Note: the PDK is modified. The flow below ran on IHP SG13G2 with a modified .lib file, in which the cells' delays, pin capacitances and power were randomly rescaled. The results are therefore not those of the original IHP SG13G2. The other PDK files (.lef, .gds, wire RC) are unchanged.

## src/rtl/tx_ctrl_fsm_n.sv

```systemverilog
// Transmit-layer control FSM supervising NUM_FIFOS FIFOs: threshold latch, idle/active
// tracking with all-empty timeout, and maskable sticky error capture with recovery.
module tx_ctrl_fsm_n #(
  parameter int unsigned NUM_FIFOS    = 5,
  parameter int unsigned NUM_UMB      = 3,
  parameter int unsigned UMB_W        = 4,
  parameter int unsigned IDLE_TIMEOUT = 8
) (
  input  logic                     clk,
  input  logic                     reset,
  input  logic                     init,
  input  logic                     clear_err,
  input  logic [NUM_UMB*UMB_W-1:0] umbral_in,
  input  logic [NUM_FIFOS-1:0]     fifo_empty,
  input  logic [NUM_FIFOS-1:0]     fifo_error,
  input  logic [NUM_FIFOS-1:0]     error_mask,
  output logic [2:0]               state,
  output logic                     idle_out,
  output logic                     active_out,
  output logic                     error_out,
  output logic [NUM_FIFOS-1:0]     err_src,
  output logic [NUM_UMB*UMB_W-1:0] umbral_out
);

  localparam int unsigned CntW = (IDLE_TIMEOUT > 0) ? $clog2(IDLE_TIMEOUT + 1) : 1;
  localparam logic [CntW-1:0] CntLast = CntW'(IDLE_TIMEOUT - 1);
  localparam logic [CntW-1:0] CntMax  = CntW'(IDLE_TIMEOUT);

  typedef enum logic [2:0] {
    StReset  = 3'd0,
    StInit   = 3'd1,
    StIdle   = 3'd2,
    StActive = 3'd3,
    StError  = 3'd4
  } state_e;

  state_e                state_q, state_d;
  logic [CntW-1:0]       cnt_q;
  logic [NUM_FIFOS-1:0]  err_vec;
  logic                  err_any, all_empty, timeout_hit;

  assign err_vec     = fifo_error & ~error_mask;
  assign err_any     = |err_vec;
  assign all_empty   = &fifo_empty;
  assign timeout_hit = (IDLE_TIMEOUT != 0) && all_empty && (cnt_q == CntLast);
  assign state       = state_q;

  always_comb begin
    state_d = state_q;
    unique case (state_q)
      StReset:  state_d = StInit;
      StInit:   if (init) state_d = StIdle;
      StIdle: begin
        if (err_any)         state_d = StError;
        else if (!all_empty) state_d = StActive;
      end
      StActive: begin
        if (err_any)          state_d = StError;
        else if (timeout_hit) state_d = StIdle;
      end
      StError:  if (clear_err) state_d = StInit;
      default:  state_d = StReset;
    endcase
  end

  always_ff @(posedge clk or posedge reset) begin
    if (reset) begin
      state_q    <= StReset;
      idle_out   <= 1'b0;
      active_out <= 1'b0;
      error_out  <= 1'b0;
      err_src    <= '0;
      umbral_out <= '0;
      cnt_q      <= '0;
    end else begin
      state_q    <= state_d;
      idle_out   <= (state_d == StIdle);
      active_out <= (state_d == StActive);
      error_out  <= (state_d == StError);
      cnt_q      <= '0;
      case (state_q)
        StInit: umbral_out <= umbral_in;
        StIdle: if (err_any) err_src <= err_vec;
        StActive: begin
          if (err_any) begin
            err_src <= err_vec;
          end else if (all_empty && !timeout_hit) begin
            cnt_q <= (cnt_q == CntMax) ? cnt_q : cnt_q + 1'b1;
          end
        end
        StError: begin
          // Recovery beats a same-edge error; that error is dropped.
          if (clear_err) err_src <= '0;
          else           err_src <= err_src | err_vec;
        end
        StReset: ;
        default: begin
          err_src    <= '0;
          umbral_out <= '0;
        end
      endcase
    end
  end

endmodule

```

## config.mk

```make
export PLATFORM = ihp-sg13g2
export DESIGN_NAME = tx_ctrl_fsm_n
export DESIGN_NICKNAME = d
export VERILOG_FILES = /design/src/rtl/tx_ctrl_fsm_n.sv
export SDC_FILE = /design/constraint.sdc
export NUM_CORES = 1
export LEC_CHECK = 0
export ABC_CLOCK_PERIOD_IN_PS = 1300
export BUFFER_PORTS_ARGS = -buffer_cell sg13g2_buf_2
export CORE_MARGIN = 20
export CORE_UTILIZATION = 42
export DETAILED_ROUTE_END_ITERATION = 7
export LIB_FILES = /design/modified/sg13g2_stdcell_typ_1p20V_25C.lib
export PLACE_DENSITY = 0.72
export SLEW_MARGIN = 20
export SYNTH_ARGS = -nofsm -noshare
export SYNTH_HDL_FRONTEND = slang
export SYNTH_SLANG_ARGS = --single-unit
```

## constraint.sdc

```tcl
create_clock -name clk -period 1.3 [get_ports clk]
set_input_delay 0.325 -clock clk [delete_from_list [all_inputs] [get_ports clk]]
set_output_delay 0.325 -clock clk [all_outputs]
set_load 0.05 [all_outputs]
```

## ihp-sg13g2_excerpts/config.mk

```make
# From ihp-sg13g2/config.mk (excerpt)
# The design's config.mk overrides what is set with ?=.
export DONT_USE_CELLS += \
sg13g2_lgcp_1 \
sg13g2_sighold \
sg13g2_slgcp_1 \
sg13g2_dfrbp_2
export MIN_ROUTING_LAYER    ?= Metal2
export MAX_ROUTING_LAYER    ?= Metal5
```

## ihp-sg13g2_excerpts/tech.lef

```lef
# From ihp-sg13g2/lef/sg13g2_tech.lef (excerpt)
LAYER Metal1
  TYPE ROUTING ;
  DIRECTION HORIZONTAL ;
  PITCH 0.42 ;
  WIDTH 0.16 ;
END Metal1
LAYER Metal2
  TYPE ROUTING ;
  DIRECTION VERTICAL ;
  PITCH 0.48 ;
  WIDTH 0.20 ;
END Metal2
LAYER Metal3
  TYPE ROUTING ;
  DIRECTION HORIZONTAL ;
  PITCH 0.42 ;
  WIDTH 0.20 ;
END Metal3
LAYER Metal4
  TYPE ROUTING ;
  DIRECTION VERTICAL ;
  PITCH 0.48 ;
  WIDTH 0.20 ;
END Metal4
LAYER Metal5
  TYPE ROUTING ;
  DIRECTION HORIZONTAL ;
  PITCH 0.42 ;
  WIDTH 0.20 ;
END Metal5
# From ihp-sg13g2/lef/sg13g2_stdcell.lef (excerpt)
SITE CoreSite
  CLASS CORE ;
  SIZE 0.48 BY 3.78 ;
END CoreSite
```

## ihp-sg13g2_excerpts/setRC.tcl

```tcl
# From ihp-sg13g2/setRC.tcl (excerpt)
# kohm/um and pF/um, for estimates until the routed wires are extracted.
set_layer_rc -layer Metal2 -resistance 2.53519E-03 -capacitance 1.69121E-04
set_layer_rc -layer Metal3 -resistance 1.54329E-03 -capacitance 1.82832E-04
set_layer_rc -layer Metal4 -resistance 6.31424E-04 -capacitance 1.66454E-04
set_layer_rc -layer Metal5 -resistance 6.84051E-04 -capacitance 8.57431E-05
set_wire_rc -signal -resistance 2.07259E-03 -capacitance 1.73072E-04
set_wire_rc -clock -resistance 2.48603E-03 -capacitance 1.44812E-04
```

## ihp-sg13g2_excerpts/modified/cells.lib

```liberty
/* modified .lib (not the original values) */
/* Excerpt of the modified library that the flow read. Cells: for some kinds of gate, the type with
   the most total area after synthesis of run 1. Some cells of the worst setup path after synthesis
   of run 1 are included. Some of that path's arcs have their delay table, with only the index
   points near the path's slews and loads. Of an arc's conditions, only those that set its delay on
   the path are kept. The other tables are samples, cut to their first index points. Everything else
   is left out. */
/* /design/modified/sg13g2_stdcell_typ_1p20V_25C.lib (modified) */
library (sg13g2_stdcell_typ_1p20V_25C) {
  delay_model : table_lookup;
  capacitive_load_unit (1,pf);
  leakage_power_unit : "1pW";
  time_unit : "1ns";
  voltage_unit : "1V";
  nom_voltage : 1.2;
  power_lut_template (POWER_7x7ds1) {
    variable_1 : input_transition_time;
    variable_2 : total_output_net_capacitance;
  }
  lu_table_template (TIMING_DELAY_7x7ds1) {
    variable_1 : input_net_transition;
    variable_2 : total_output_net_capacitance;
  }
  power_lut_template (passive_POWER_7x1ds1) {
    variable_1 : input_transition_time;
  }
  cell (sg13g2_a21o_1) {
    area : 12.7008;
    pin (X) {
      direction : "output";
      function : "((A1*A2)+B1)";
      timing () {
        related_pin : "A1";
        timing_sense : positive_unate;
        timing_type : combinational;
        when : "!B1";
        cell_fall (TIMING_DELAY_7x7ds1) {
          index_1 ("0.0966, 0.174");
          index_2 ("0.001, 0.0234");
          values ( \
            "0.101189, 0.154571", \
            "0.117862, 0.172707" \
          );
        }
      }
    }
    pin (A1) {
      direction : "input";
      capacitance : 0.00279911;
    }
    pin (A2) {
      direction : "input";
      capacitance : 0.00289156;
    }
    pin (B1) {
      direction : "input";
      capacitance : 0.00271058;
    }
  }
  cell (sg13g2_a22oi_1) {
    area : 10.8486;
    cell_leakage_power : 186.079;
    pin (Y) {
      direction : "output";
      function : "!((A1*A2)+(B1*B2))";
      timing () {
        related_pin : "B1";
        timing_sense : negative_unate;
        timing_type : combinational;
        when : "(A1 * !A2)";
        cell_rise (TIMING_DELAY_7x7ds1) {
          index_1 ("0.0186, 0.0966");
          index_2 ("0.001, 0.0234");
          values ( \
            "0.0473201, 0.157107", \
            "0.0727027, 0.186938" \
          );
        }
      }
      internal_power () {
        related_pin : "B2";
        rise_power (POWER_7x7ds1) {
          index_1 ("0.0186, 0.0966");
          index_2 ("0.001, 0.0234");
          values ( \
            "0.00447898, 0.00490192", \
            "0.00402063, 0.00451054" \
          );
        }
      }
    }
    pin (A1) {
      direction : "input";
      capacitance : 0.00319672;
    }
    pin (A2) {
      direction : "input";
      capacitance : 0.00318856;
    }
    pin (B1) {
      direction : "input";
      capacitance : 0.00312901;
    }
    pin (B2) {
      direction : "input";
      capacitance : 0.00310585;
    }
  }
  cell (sg13g2_and2_1) {
    area : 9.072;
    cell_leakage_power : 217.424;
    pin (X) {
      direction : "output";
      function : "(A*B)";
      timing () {
        related_pin : "A";
        timing_sense : positive_unate;
        timing_type : combinational;
        cell_rise (TIMING_DELAY_7x7ds1) {
          index_1 ("0.0186, 0.0966, 0.174");
          index_2 ("0.001, 0.0234");
          values ( \
            "0.0656345, 0.133731", \
            "0.0975023, 0.166563", \
            "0.118415, 0.188293" \
          );
        }
      }
    }
    pin (A) {
      direction : "input";
      capacitance : 0.00363586;
    }
    pin (B) {
      direction : "input";
      capacitance : 0.00362665;
    }
  }
  cell (sg13g2_buf_1) {
    area : 7.2576;
    cell_leakage_power : 130.174;
    pin (X) {
      direction : "output";
      function : "A";
      timing () {
        related_pin : "A";
        timing_sense : positive_unate;
        timing_type : combinational;
        cell_fall (TIMING_DELAY_7x7ds1) {
          index_1 ("0.0186, 0.0966");
          index_2 ("0.0234, 0.039");
          values ( \
            "0.10897, 0.144202", \
            "0.143557, 0.178856" \
          );
        }
      }
    }
    pin (A) {
      direction : "input";
      capacitance : 0.00319138;
    }
  }
  cell (sg13g2_dfrbpq_1) {
    area : 48.9888;
    cell_leakage_power : 750.459;
    pin (Q) {
      direction : "output";
      function : "IQ";
      timing () {
        related_pin : "CLK";
        timing_sense : non_unate;
        timing_type : rising_edge;
        cell_rise (TIMING_DELAY_7x7ds1) {
          index_1 ("0.0186, 0.0966");
          index_2 ("0.039, 0.0648, 0.108");
          values ( \
            "0.28871, 0.367049, 0.49735", \
            "0.330416, 0.408364, 0.538751" \
          );
        }
      }
    }
    pin (CLK) {
      direction : "input";
      capacitance : 0.00296356;
      internal_power () {
        rise_power (passive_POWER_7x1ds1) {
          index_1 ("0.0186, 0.0966");
          values ( \
            "0.012041, 0.0116199" \
          );
        }
      }
    }
    pin (D) {
      direction : "input";
      capacitance : 0.00151899;
    }
    pin (RESET_B) {
      direction : "input";
      capacitance : 0.00544273;
    }
    ff (IQ,IQN) {
      clear : "RESET_B'";
      clocked_on : "CLK";
      next_state : "D";
    }
  }
  cell (sg13g2_inv_1) {
    area : 5.4432;
    cell_leakage_power : 71.1936;
    pin (Y) {
      direction : "output";
      function : "!(A)";
      timing () {
        related_pin : "A";
        timing_sense : negative_unate;
        timing_type : combinational;
        cell_fall (TIMING_DELAY_7x7ds1) {
          index_1 ("0.0186, 0.0966, 0.174, 0.3294, 0.6408");
          index_2 ("0.001, 0.0234, 0.039");
          values ( \
            "0.0184919, 0.0670978, 0.0991454", \
            "0.0369063, 0.109601, 0.144598", \
            "0.0468783, 0.141262, 0.18244", \
            "0.0594903, 0.188641, 0.241761", \
            "0.0767867, 0.258626, 0.3306" \
          );
        }
      }
      internal_power () {
        related_pin : "A";
        rise_power (POWER_7x7ds1) {
          index_1 ("0.0186, 0.0966");
          index_2 ("0.001, 0.0234, 0.039");
          values ( \
            "0.00293045, 0.00376838, 0.00375686", \
            "0.00292959, 0.00330194, 0.00344989" \
          );
        }
      }
    }
    pin (A) {
      direction : "input";
      capacitance : 0.00286745;
    }
  }
  cell (sg13g2_nand2_1) {
    area : 7.2576;
    cell_leakage_power : 75.5584;
    pin (Y) {
      direction : "output";
      function : "!(A*B)";
      timing () {
        related_pin : "A";
        timing_sense : negative_unate;
        timing_type : combinational;
        cell_rise (TIMING_DELAY_7x7ds1) {
          index_1 ("0.0186, 0.0966, 0.174");
          index_2 ("0.001, 0.0234, 0.039");
          values ( \
            "0.0215821, 0.0825173, 0.123591", \
            "0.0415203, 0.123037, 0.165576", \
            "0.0514703, 0.155143, 0.202762" \
          );
        }
      }
    }
    pin (A) {
      direction : "input";
      capacitance : 0.00415574;
    }
    pin (B) {
      direction : "input";
      capacitance : 0.00428849;
    }
  }
  cell (sg13g2_nor2_1) {
    area : 7.2576;
    cell_leakage_power : 147.604;
    pin (Y) {
      direction : "output";
      function : "!(A+B)";
      timing () {
        related_pin : "A";
        timing_sense : negative_unate;
        timing_type : combinational;
        cell_rise (TIMING_DELAY_7x7ds1) {
          index_1 ("0.0186, 0.0966");
          index_2 ("0.001, 0.0234, 0.039");
          values ( \
            "0.0243298, 0.100292, 0.152364", \
            "0.0380541, 0.118343, 0.17059" \
          );
        }
      }
    }
    pin (A) {
      direction : "input";
      capacitance : 0.00416573;
    }
    pin (B) {
      direction : "input";
      capacitance : 0.00399911;
    }
  }
  cell (sg13g2_o21ai_1) {
    area : 9.072;
    cell_leakage_power : 130.439;
    pin (Y) {
      direction : "output";
      function : "!((A1+A2)*B1)";
      timing () {
        related_pin : "A1";
        timing_sense : negative_unate;
        timing_type : combinational;
        cell_rise (TIMING_DELAY_7x7ds1) {
          index_1 ("0.0186, 0.0966");
          index_2 ("0.001, 0.0234, 0.039");
          values ( \
            "0.05481, 0.183374, 0.271407", \
            "0.0781856, 0.209946, 0.298211" \
          );
        }
      }
    }
    pin (A1) {
      direction : "input";
      capacitance : 0.0047876;
    }
    pin (A2) {
      direction : "input";
      capacitance : 0.00474365;
    }
    pin (B1) {
      direction : "input";
      capacitance : 0.00455767;
    }
  }
  cell (sg13g2_or4_2) {
    area : 16.3296;
    cell_leakage_power : 224.512;
    pin (X) {
      direction : "output";
      function : "(A+B+C+D)";
      timing () {
        related_pin : "A";
        timing_sense : positive_unate;
        timing_type : combinational;
        cell_rise (TIMING_DELAY_7x7ds1) {
          index_1 ("0.0186, 0.0966");
          index_2 ("0.001, 0.0468, 0.078");
          values ( \
            "0.0683891, 0.134937, 0.17397", \
            "0.108327, 0.175094, 0.214095" \
          );
        }
      }
    }
    pin (A) {
      direction : "input";
      capacitance : 0.0025936;
    }
    pin (B) {
      direction : "input";
      capacitance : 0.00252008;
    }
    pin (C) {
      direction : "input";
      capacitance : 0.00248813;
    }
    pin (D) {
      direction : "input";
      capacitance : 0.00240184;
    }
  }
  cell (sg13g2_xnor2_1) {
    area : 14.5152;
    cell_leakage_power : 179.186;
    pin (Y) {
      direction : "output";
      function : "!(A^B)";
      timing () {
        related_pin : "A";
        timing_sense : non_unate;
        timing_type : combinational;
        cell_rise (TIMING_DELAY_7x7ds1) {
          index_1 ("0.0186, 0.0966");
          index_2 ("0.001, 0.0234");
          values ( \
            "0.0609236, 0.208785", \
            "0.0917703, 0.244813" \
          );
        }
      }
    }
    pin (A) {
      direction : "input";
      capacitance : 0.00545314;
    }
    pin (B) {
      direction : "input";
      capacitance : 0.00493566;
    }
  }
}
```

(results with the modified .lib)
### Cells and area after synthesis of run 1, for the excerpt's cell types

Instances and area
* dfrbpq_1: number 26, area 1273.7 um^2
* a22oi_1: number 13, area 141.0 um^2
* inv_1: number 15, area 81.6 um^2
* o21ai_1: number 9, area 81.6 um^2
* nand2_1: number 11, area 79.8 um^2
* nor2_1: number 11, area 79.8 um^2
* a21o_1: number 6, area 76.2 um^2
* and2_1: number 4, area 36.3 um^2
* buf_1: number 3, area 21.8 um^2
* or4_2: number 1, area 16.3 um^2
* xnor2_1: number 1, area 14.5 um^2
* types not in the excerpt (11): number 22, area 230.4 um^2
* all cells: number 122, area 2133.2 um^2

### Cell delays on the worst setup path before layout of run 1

Ideal clock, no wire load.

* kind: register to register
* clock arrival at the launching flip-flop: 0.0000 ns

Arc by arc
* dfrbpq_1: pins CLK->Q, edges rise->rise, slew at the input 0.0000 ns, load 0.0796 pF, arc delay 0.4020 ns, output arrival 0.4020 ns
* inv_1: pins A->Y, edges rise->fall, slew at the input 0.3581 ns, load 0.0180 pF, arc delay 0.1628 ns, output arrival 0.5648 ns
* a21o_1: pins A1->X, edges fall->fall, slew at the input 0.1189 ns, load 0.0032 pF, arc delay 0.1112 ns, output arrival 0.6760 ns
* buf_1: pins A->X, edges fall->fall, slew at the input 0.0238 ns, load 0.0269 pF, arc delay 0.1191 ns, output arrival 0.7951 ns
* a22oi_1: pins B1->Y, edges fall->rise, slew at the input 0.0912 ns, load 0.0029 pF, arc delay 0.0807 ns, output arrival 0.8758 ns
* inv_1: pins A->Y, edges rise->fall, slew at the input 0.0699 ns, load 0.0015 pF, arc delay 0.0321 ns, output arrival 0.9079 ns

* data arrival time: 0.9079 ns
* required time: 1.1716 ns
* slack: 0.2637 ns

(results with the modified .lib)
==> results of run 1 <==
[per-stage QoR]
| step | hold slack (ns) | total power, µW |
|---|---|---|
| 6_report | 0.297 | 3710 |
| 5_1_grt | 0.291 | 3880 |
| 4_1_cts | 0.291 | 3740 |
| 3_5_place_dp | 0.298 | 3360 |
| 3_3_place_gp | 0.290 | 3330 |
| 2_1_floorplan | 0.279 | 2890 |
[report_power, final]
part           total [µW]  internal, µW  switching [µW]
Sequential           1800          1640             159
Clock                 386           207             178
Combinational        1530           598             934
Total                3710          2440            1270
[path summary, 6_finish.rpt]
path | end | startpoint | cells past startpoint
setup / recovery | state[0] | state[0]$_DFF_PP0_ | 1
hold / removal | umbral_out[6]$_DFFE_PP0N_ | umbral_in[6] | 3
setup reg to reg | umbral_out[2]$_DFFE_PP0N_ | state[0]$_DFF_PP0_ | 5
hold reg to reg | umbral_out[6]$_DFFE_PP0N_ | umbral_out[6]$_DFFE_PP0N_ | 2
max in group asynchronous | err_src[1]$_DFFE_PP0P_ | reset | 3
min in group asynchronous | cnt_q[2]$_DFFE_PP0P_ | reset | 2
[per-layer routing]
| layer | routed length [µm] | global-route usage | vias to the layer above |
|---|---|---|---|
| Metal1 | - | - | 556 |
| Metal3 | 2330 | 0.0932 | 6 |
| Metal5 | 0 | 0 | - |
| Metal4 | 14 | 0 | 0 |
| Metal2 | 2240 | 0.121 | 473 |
[registers in the layout, summed over array words and instances (netlist names)]
name / cells
active_out: 1
umbral_out: 12
err_src: 5
idle_out: 1
cnt_q: 4
error_out: 1
state: 2
[kinds of logic (layout without fill, tap and decap cells)]
group	after synthesis	after routing	synth area share
compound gates	30	30	0.151
xor+xnor	2	2	0.0136
buf+inv	18	80	0.0485
flops	26	26	0.597
simple gates	46	46	0.190
[cells in the mapped netlist (all sizes together), types with 2 or more instances]
cell type / instances / area share
a22oi: 13 / 0.066
inv: 15 / 0.038
nand2b: 7 / 0.030
and2: 4 / 0.017
a21o: 6 / 0.036
nor2: 11 / 0.037
nor2b: 4 / 0.019
nand3: 3 / 0.013
dfrbpq: 26 / 0.60
o21ai: 9 / 0.038
and3: 2 / 0.012
buf: 3 / 0.010
nand2: 11 / 0.037
nor3: 2 / 0.012
[final cells by class]
class	count	area share
multi-input cells	78	0.278
inverters	15	0.0300
flip-flops and latches	26	0.469
repair buffers	58	0.191
clock buffers	7	0.0320
==> flow_summary.yaml, run 1 <==
worst_hold_path:
  worst_hold_path_type: "primary input to flop"
floorplanning:
  core_area_mm2: 0.00483
  die_height_um: 111
  boundaryPins: 54
  die_width_um: 111
  die_area_mm2: 0.0124
  fp-row-count: 18
  tapCellCount: 0
  floorplan.initialDensity: 0.441
cts:
  root_buffer_cell: "sg13g2_buf_4"
  cts-buffers-inserted: 5
  cts_repair_resize_count: 0
  worst_skew_pair.late_latency_ns: 0.20
  clk_pin_slew_worst_paths_ns: 0.05
  max_root_sink_buffers: 2
  hold_buffers: 0
  postCtsSetupBuffers: 0
  cts_tree: "done"
  htree_num_levels: 2
  numClockSinks: 26
synthesis:
  synth.lib_cells_used.distinct: 22
  synth.ff_latch_count: 26
  post_synth_inst_count: 122
  ys.flop_type: "sg13g2_dfrbpq_1"
  synthesis_warning_total: 1
  synth_seq_area_share: 0.597
  avg_cell_area_syn_um2: 17.5
  synth.cell_area_mm2: 0.00213
  synthesis.nets: 153
final_layout:
  leading_cell_type_in_the_layout_fill_and_taps_excluded: "sg13g2_buf_2"
  multi_input_comb_area_um2: 757
  insertedDiodeCount: 0
  layout-area-overhead-vs-synth_pct: 27.4
  fill_count: 276
  layout.core_utilization: 0.562
  final_layout_size_suffix_gt1_frac: 0.337
  final_cell_area_mm2: 0.00272
  layout.area.seq_mm2: 0.00127
  layout.cells.most_common_list: "54 x sg13g2_buf_2, 26 x sg13g2_dfrbpq_1, 15 x sg13g2_inv_1, 13 x sg13g2_a22oi_1"
  layout.nets: 215
  final_cell_count_no_fill: 184
critical_path:
  cp_slowest_stage_delay_ns: 0.34
  crit_slowest_cell: "sg13g2_dfrbpq_1"
  cp.buffers_inverters: 1
  setup.worst_path.end_class: "output port"
  r2r_slack_ns: 0.25
  required_ns: 0.98
  timing.critical_path.fanout_max: 8
  setup.worst_path.class: "flop to output port"
  timing.critical_path.max_delay_family: "flip-flops"
  timing.critical_path.arrival_ns: 0.75
  timing.critical_path.from_type: "flop"
  critical_path.cell_chain: "buf_2"
status:
  outcome: "finished, final reports clean"
timing:
  totalNegativeSetupSlack_ns: 0
  timing.final.crit_share: 0.830
  worst_clock_skew_ns: 0.00124
  max_fanout_violation_count: 0
  setup_repair_after_global_routing_missed_its_margin: "false"
  tightest_slew_ns: 0.247
  post-route-min-period_ns: 1.08
  finalHoldViolations: 0
  setup_slack_ns: 0.221
  report.final.setup_viol: 0
  maxClockFrequency_ghz: 0.927
  final-max-slew-violation-count: 0
  relative_max_transition_margin: 0.902
routing:
  drc: 0
  totalWireLength_um: 4580
  dr.pass1.iters: 4
  vias: 1035
  antenna_left: 0
  drt-vias-per-instance: 5.63
  drt_first_iter_violations: 42
  avgRoutedWirePerCell_um: 24.9
global_routing:
  grt_use_total: 0.0528
  grt_first_pass_wirelength_um: 7140
  first_global_vias: 1138
  globalRoute.totalOverflow: 0
  grt_max_degree: 9
  grt_antenna_before_repair: 0
pwr:
  pwr_density_cell_mw_per_mm2: 1370
  total_leakage_power_uw: 0.149
  power.ir.vdd_worst_v: 0.00755
placement:
  place.detailed.hpwl_um: 3860
  post-place-cells: 177
  placedInstanceArea_mm2: 0.00263
  pre_cts_slack_ns: 0.144
  portBuffers: 53
  gp_congestion: 0.573
job:
  max_capacitance_violation_count: 0
(Power assumes the default switching activity.)
==> inputs of run 2 (changes only) <==
--- a/config.mk
+++ b/config.mk
@@ -5,13 +5,13 @@
 export SDC_FILE = /design/constraint.sdc
 export NUM_CORES = 1
 export LEC_CHECK = 0
-export ABC_CLOCK_PERIOD_IN_PS = 1300
+export ABC_CLOCK_PERIOD_IN_PS = 850
 export BUFFER_PORTS_ARGS = -buffer_cell sg13g2_buf_2
 export CORE_MARGIN = 20
 export CORE_UTILIZATION = 42
 export DETAILED_ROUTE_END_ITERATION = 7
 export LIB_FILES = /design/modified/sg13g2_stdcell_typ_1p20V_25C.lib
-export PLACE_DENSITY = 0.72
+export PLACE_DENSITY = 0.74
 export SLEW_MARGIN = 20
 export SYNTH_ARGS = -nofsm -noshare
 export SYNTH_HDL_FRONTEND = slang
==> constraint.sdc (replaced) <==
create_clock -name clk -period 0.85 [get_ports clk]
set_input_delay 0.2125 -clock clk [delete_from_list [all_inputs] [get_ports clk]]
set_output_delay 0.2125 -clock clk [all_outputs]
set_load 0.05 [all_outputs]
(results with the modified .lib)
==> run 2 against run 1 <==
  * The run now ends with negative setup slack unresolved
  * Power grew 72%
  * Sequential share of layout area shrank 5.0 points
  * Critical path depth is the same
  * Hold slack lost 0.11 ns
  * Design area grew 13%
  * Highest routed layer is now Metal5
  * Largest power group is now combinational logic
==> flow_summary.yaml, run 2 (same netlist as run 1, synthesis figures left out) <==
cts:
  hold_buffers: 0
  worst_skew_pair.late_latency_ns: 0.21
  clk_pin_slew_worst_paths_ns: 0.05
  numClockSinks: 26
  root_buffer_cell: "sg13g2_buf_4"
  htree_num_levels: 2
  cts_tree: "done"
  max_root_sink_buffers: 2
  cts-buffers-inserted: 5
floorplanning:
  tapCellCount: 0
  die_width_um: 111
  die_height_um: 111
  die_area_mm2: 0.0124
  fp-row-count: 18
  boundaryPins: 54
  core_area_mm2: 0.00483
  floorplan.initialDensity: 0.441
critical_path:
  setup.worst_path.class: "flop to output port"
  timing.critical_path.from_type: "flop"
  setup.worst_path.end_class: "output port"
  timing.critical_path.max_delay_family: "flip-flops"
  required_ns: 0.64
  cp.buffers_inverters: 1
  timing.critical_path.arrival_ns: 0.64
  crit_slowest_cell: "sg13g2_dfrbpq_2"
  cp_slowest_stage_delay_ns: 0.27
  timing.critical_path.fanout_max: 6
  critical_path.cell_chain: "buf_4"
pwr:
  pwr_density_cell_mw_per_mm2: 2080
  power.switching_uw: 2090
  internal_power_uw: 4280
  power_frac_clock: 0.096
  power.ir.vdd_worst_v: 0.0253
  total_leakage_power_uw: 0.137
  power.share.switching: 0.328
  comb_power_share: 0.472
  proportion_of_power_drawn_by_flip_flops_and_latches: 0.432
timing:
  final-max-slew-violation-count: 0
  setup_repair_after_global_routing_missed_its_margin: "true"
  fin_hold_ws_ns: 0.182
  post-route-min-period_ns: 0.855
  tightest_slew_ns: 0.223
  timing.final.crit_share: 1.01
  setup_slack_ns: -0.00511
  maxClockFrequency_ghz: 1.17
  relative_max_transition_margin: 0.911
  report.final.setup_viol: 2
  worst_clock_skew_ns: 0.00647
  max_fanout_violation_count: 0
  finalHoldViolations: 0
status:
  violations: "negative setup slack"
  outcome: "finished, violations left"
final_layout:
  final_cell_area_mm2: 0.00306
  insertedDiodeCount: 0
  largest_register_ff_count: 12
  fill_count: 260
  layout-area-overhead-vs-synth_pct: 43.5
  layout.nets: 239
  leading_cell_type_in_the_layout_fill_and_taps_excluded: "sg13g2_buf_2"
  final_layout_size_suffix_gt1_frac: 0.392
  layout.core_utilization: 0.634
  layout.cells.most_common_list: "52 x sg13g2_buf_2, 22 x sg13g2_buf_1, 21 x sg13g2_dfrbpq_1, 13 x sg13g2_inv_1, 13 x sg13g2_a22oi_1"
  top_regs: "umbral_out (12), err_src (5), cnt_q (4)"
  regMostFlops: "umbral_out"
placement:
  portBuffers: 53
  place.detailed.hpwl_um: 3900
  gp_congestion: 0.580
  pre_cts_slack_ns: -0.143
  placedInstanceArea_mm2: 0.00276
routing:
  totalWireLength_um: 4810
  drt-vias-per-instance: 5.40
  antenna_left: 0
  drc: 0
  drt_first_iter_violations: 78
  vias: 1128
  dr.pass1.iters: 4
  avgRoutedWirePerCell_um: 23.0
global_routing:
  grt_use_total: 0.0542
  grt_first_pass_wirelength_um: 7300
  globalRoute.totalOverflow: 0
  first_global_vias: 1180
  grt_max_degree: 9
  grt_antenna_before_repair: 0
job:
  max_capacitance_violation_count: 0
worst_hold_path:
  worst_hold_path_type: "primary input to flop"
[run 2: changes by cell type in the layout (fill, tap and decap cells not counted), moves of 3 or more]
cell / change
sg13g2_buf_1: +16
sg13g2_buf_4: +5
sg13g2_dfrbpq_1: -5
sg13g2_dfrbpq_2: +5
sg13g2_buf_8: +4
sg13g2_inv_2: +3
[run 2: area by class of cell]
class	count	area [µm²]	area share
clock buffers	7	87.1	0.0284
clock inverters	1	5.44	0.00178
repair buffers	82	829	0.271
inverters	15	87.1	0.0284
flip-flops and latches	26	1280	0.419
multi-input cells	78	771	0.252
[run 2: path summary, 6_finish.rpt]
path / slack, ns / start / to / depth (start not counted)
setup / recovery: -0.005 / error_out$_DFF_PP0_ / error_out / 1
hold / removal: 0.18 / umbral_in[0] / umbral_out[0]$_DFFE_PP0N_ / 3
setup reg to reg: 0.01 / error_out$_DFF_PP0_ / err_src[0]$_DFFE_PP0P_ / 4
hold reg to reg: 0.31 / cnt_q[3]$_DFFE_PP0P_ / cnt_q[3]$_DFFE_PP0P_ / 2
max in group asynchronous: 0.38 / reset / err_src[1]$_DFFE_PP0P_ / 3
min in group asynchronous: 0.26 / reset / umbral_out[0]$_DFFE_PP0N_ / 2
[run 2: through the flow]
step	power, µW	TNS (ns)	instances
final	6370	-0.00981	209
after global routing	6640	-0.313	209
after CTS	6150	-0.0147	201
after detailed placement	5310	-1.24	190
after global placement	5260	-0.924	190
after floorplan	4440	-0.464	122
[run 2: metal layers]
layer   vias to the layer above  track usage  wire length [µm]
Metal1                      606            -                 -
Metal2                      499        0.131              2490
Metal3                       19       0.0911              2250
Metal4                        4            0                60
Metal5                        -            0                12
[run 2: timing repair]
action,CTS,global route
endpoints found under the setup margin,13,25
setup buffers,3,8
resized for setup,8,16
pin swaps,2,10
hold endpoints to repair,0,0
[run 2: worst register-to-register path: cells and delay by family (launching register included)]
family / cells / stage delay [ns]
flops: 1 / 0.26
simple gates: 1 / 0.07
buf+inv: 1 / 0.05
compound gates: 2 / 0.34
[run 2: power groups by stage]
stage / registers, µW / logic, µW / clock network (µW)
floorplan: 3440 / 996 / 0
global placement: 2750 / 2510 / 0
detailed placement: 2770 / 2540 / 0
CTS: 2750 / 2790 / 620
global route: 2790 / 3190 / 660
finish: 2760 / 3010 / 609
==> inputs of run 3 (changes only) <==
--- a/config.mk
+++ b/config.mk
@@ -9,6 +9,7 @@
 export BUFFER_PORTS_ARGS = -buffer_cell sg13g2_buf_2
 export CORE_MARGIN = 20
 export CORE_UTILIZATION = 42
+export CTS_BUF_LIST = sg13g2_buf_16
 export DETAILED_ROUTE_END_ITERATION = 7
 export LIB_FILES = /design/modified/sg13g2_stdcell_typ_1p20V_25C.lib
 export PLACE_DENSITY = 0.74
(results with the modified .lib)
==> run 3 against run 2 <==
  * The flow now finishes without violations
  * Sequential power barely moved
  * Design area grew 2.0%
  * Non-clock buffer count fell by 5
  * Critical path type is now flop to flop
==> flow_summary.yaml, run 3 (same netlist as run 1, synthesis figures left out) <==
status:
  outcome: "finished, final reports clean"
critical_path:
  r2r_slack_ns: 0.02
  r2r-end: "umbral_out[7]$_DFFE_PP0N_"
  required_ns: 0.87
  setup.worst_path.end_class: "flop"
  timing.critical_path.from_type: "flop"
  timing.critical_path.arrival_ns: 0.85
  crit_slowest_cell: "sg13g2_dfrbpq_2"
  setup.worst_path.class: "flop to flop"
  worst_r2r_path_depth: 5
  critical_path.cell_chain: "nor2b_1 > and2_2 > buf_8 > a22oi_1 > inv_1"
  cp_slowest_stage_delay_ns: 0.25
  worst_r2r_startpoint: "state[0]$_DFF_PP0_"
  timing.critical_path.fanout_max: 8
placement:
  portBuffers: 53
  placedInstanceArea_mm2: 0.00276
  gp_congestion: 0.580
  place.detailed.hpwl_um: 3900
timing:
  finalHoldViolations: 0
  relative_max_transition_margin: 0.915
  final-max-slew-violation-count: 0
  maxClockFrequency_ghz: 1.21
  totalNegativeSetupSlack_ns: 0
  timing.final.crit_share: 0.973
  tightest_slew_ns: 0.213
  setup_repair_after_global_routing_missed_its_margin: "true"
  report.final.setup_viol: 0
  post-route-min-period_ns: 0.827
  worst_clock_skew_ns: 0.00143
  max_fanout_violation_count: 0
global_routing:
  globalRoute.totalOverflow: 0
  grt_first_pass_wirelength_um: 7190
  grtUsagemetal4: 0
  grt_max_degree: 9
  gr-usage-metal3: 0.0900
  first_global_vias: 1146
  globalRoute.busiestLayer: "Metal2"
  grt_use_metal2: 0.134
  grt_use_total: 0.0546
  grt_antenna_before_repair: 0
floorplanning:
  die_area_mm2: 0.0124
  fp-row-count: 18
  die_width_um: 111
  boundaryPins: 54
  core_area_mm2: 0.00483
  tapCellCount: 0
  die_height_um: 111
  floorplan.initialDensity: 0.441
final_layout:
  layout.nets: 234
  regMostFlops: "umbral_out"
  layout-area-overhead-vs-synth_pct: 46.4
  layout.cells.most_common_list: "55 x sg13g2_buf_2, 23 x sg13g2_dfrbpq_1, 16 x sg13g2_inv_1, 16 x sg13g2_buf_1, 13 x sg13g2_a22oi_1"
  top_regs: "umbral_out (12), err_src (5), cnt_q (4)"
  insertedDiodeCount: 0
  final_cell_area_mm2: 0.00312
  final_layout_size_suffix_gt1_frac: 0.377
  layout.core_utilization: 0.646
  leading_cell_type_in_the_layout_fill_and_taps_excluded: "sg13g2_buf_2"
  largest_register_ff_count: 12
routing:
  dr.pass1.iters: 4
  routed-wl-metal4_um: 7
  antenna_left: 0
  drt_first_iter_violations: 70
  metal3_length_um: 2250
  avgRoutedWirePerCell_um: 23.4
  wl_metal2_um: 2510
  totalWireLength_um: 4770
  vias: 1085
  drt-vias-per-instance: 5.32
  drc: 0
cts:
  numClockSinks: 26
  max_root_sink_buffers: 2
  worst_skew_pair.late_latency_ns: 0.15
  root_buffer_cell: "sg13g2_buf_16"
  htree_num_levels: 2
  cts-buffers-inserted: 5
  cts_tree: "done"
  clk_pin_slew_worst_paths_ns: 0.02
  hold_buffers: 0
pwr:
  total_leakage_power_uw: 0.138
  power.ir.vdd_worst_v: 0.0115
  pwr_density_cell_mw_per_mm2: 2250
worst_hold_path:
  min_path_cells: 3
  worstHoldStart: "umbral_in[3]"
  worst_hold_path_type: "primary input to flop"
  worstHoldEndpoint: "umbral_out[3]$_DFFE_PP0N_"
job:
  max_capacitance_violation_count: 0
## run 3: changes by cell type in the layout (fill, tap and decap cells not counted), sizes merged
cell and delta:
buf -7, inv +2
## run 3: worst max path at each step
| stage | to | slack (ns) | startpoint | cells after the start |
|---|---|---|---|---|
| floorplan | cnt_q[0]$_DFFE_PP0P_ | -0.04 | state[1]$_DFF_PP0_ | 4 |
| global placement | cnt_q[0]$_DFFE_PP0P_ | -0.1 | fifo_empty[0] | 5 |
| detailed placement | idle_out$_DFF_PP0_ | -0.14 | fifo_empty[0] | 6 |
| CTS | umbral_out[7]$_DFFE_PP0N_ | 0.01 | state[0]$_DFF_PP0_ | 5 |
| global route | cnt_q[0]$_DFFE_PP0P_ | -0.02 | error_out$_DFF_PP0_ | 4 |
| finish | umbral_out[7]$_DFFE_PP0N_ | 0.02 | state[0]$_DFF_PP0_ | 5 |
## run 3: final cells by class
class	count	area, µm²
Clock buffer	5	227
Timing Repair Buffer	77	748
Multi-Input combinational cell	78	769
Fill cell	247	1710
Clock inverter	3	16.3
Inverter	15	85.3
Sequential cell	26	1280
## run 3: metal layers
layer	vias to the layer above	share of wire
Metal1	598	-
Metal3	4	0.47
Metal2	483	0.53
Metal5	-	0
Metal4	0	0.0015
## run 3: repair_timing
item | CTS | global route
pin swaps | 0 | 8
hold endpoints to repair | 0 | 0
setup buffers | 0 | 6
gates cloned | 0 | 0
endpoints found under the setup margin | 3 | 18
gates resized for setup | 4 | 7
## run 3: worst max-delay path: cells and delay by family (launching register included)
| kind | cells | cell delay [ns] |
|---|---|---|
| simple gates | 2 | 0.27 |
| flops | 1 | 0.25 |
| buf+inv | 2 | 0.12 |
| compound gates | 1 | 0.06 |
## run 3: where the power goes
group          switching, µW  total, µW  internal [µW]
sequential               215       2750           2530
clock                    420       1560           1140
combinational           1530       2710           1190
## run 3: per-stage QoR
stage / worst slack, ns / power [µW] / cells / hold WS, ns
3_3_place_gp: -0.0982 / 5260 / 190 / 0.296
3_5_place_dp: -0.143 / 5310 / 190 / 0.298
2_1_floorplan: -0.0391 / 4440 / 122 / 0.282
5_1_grt: -0.0249 / 7260 / 204 / 0.241
6_report: 0.0228 / 7020 / 204 / 0.248
4_1_cts: 0.0109 / 6940 / 198 / 0.234
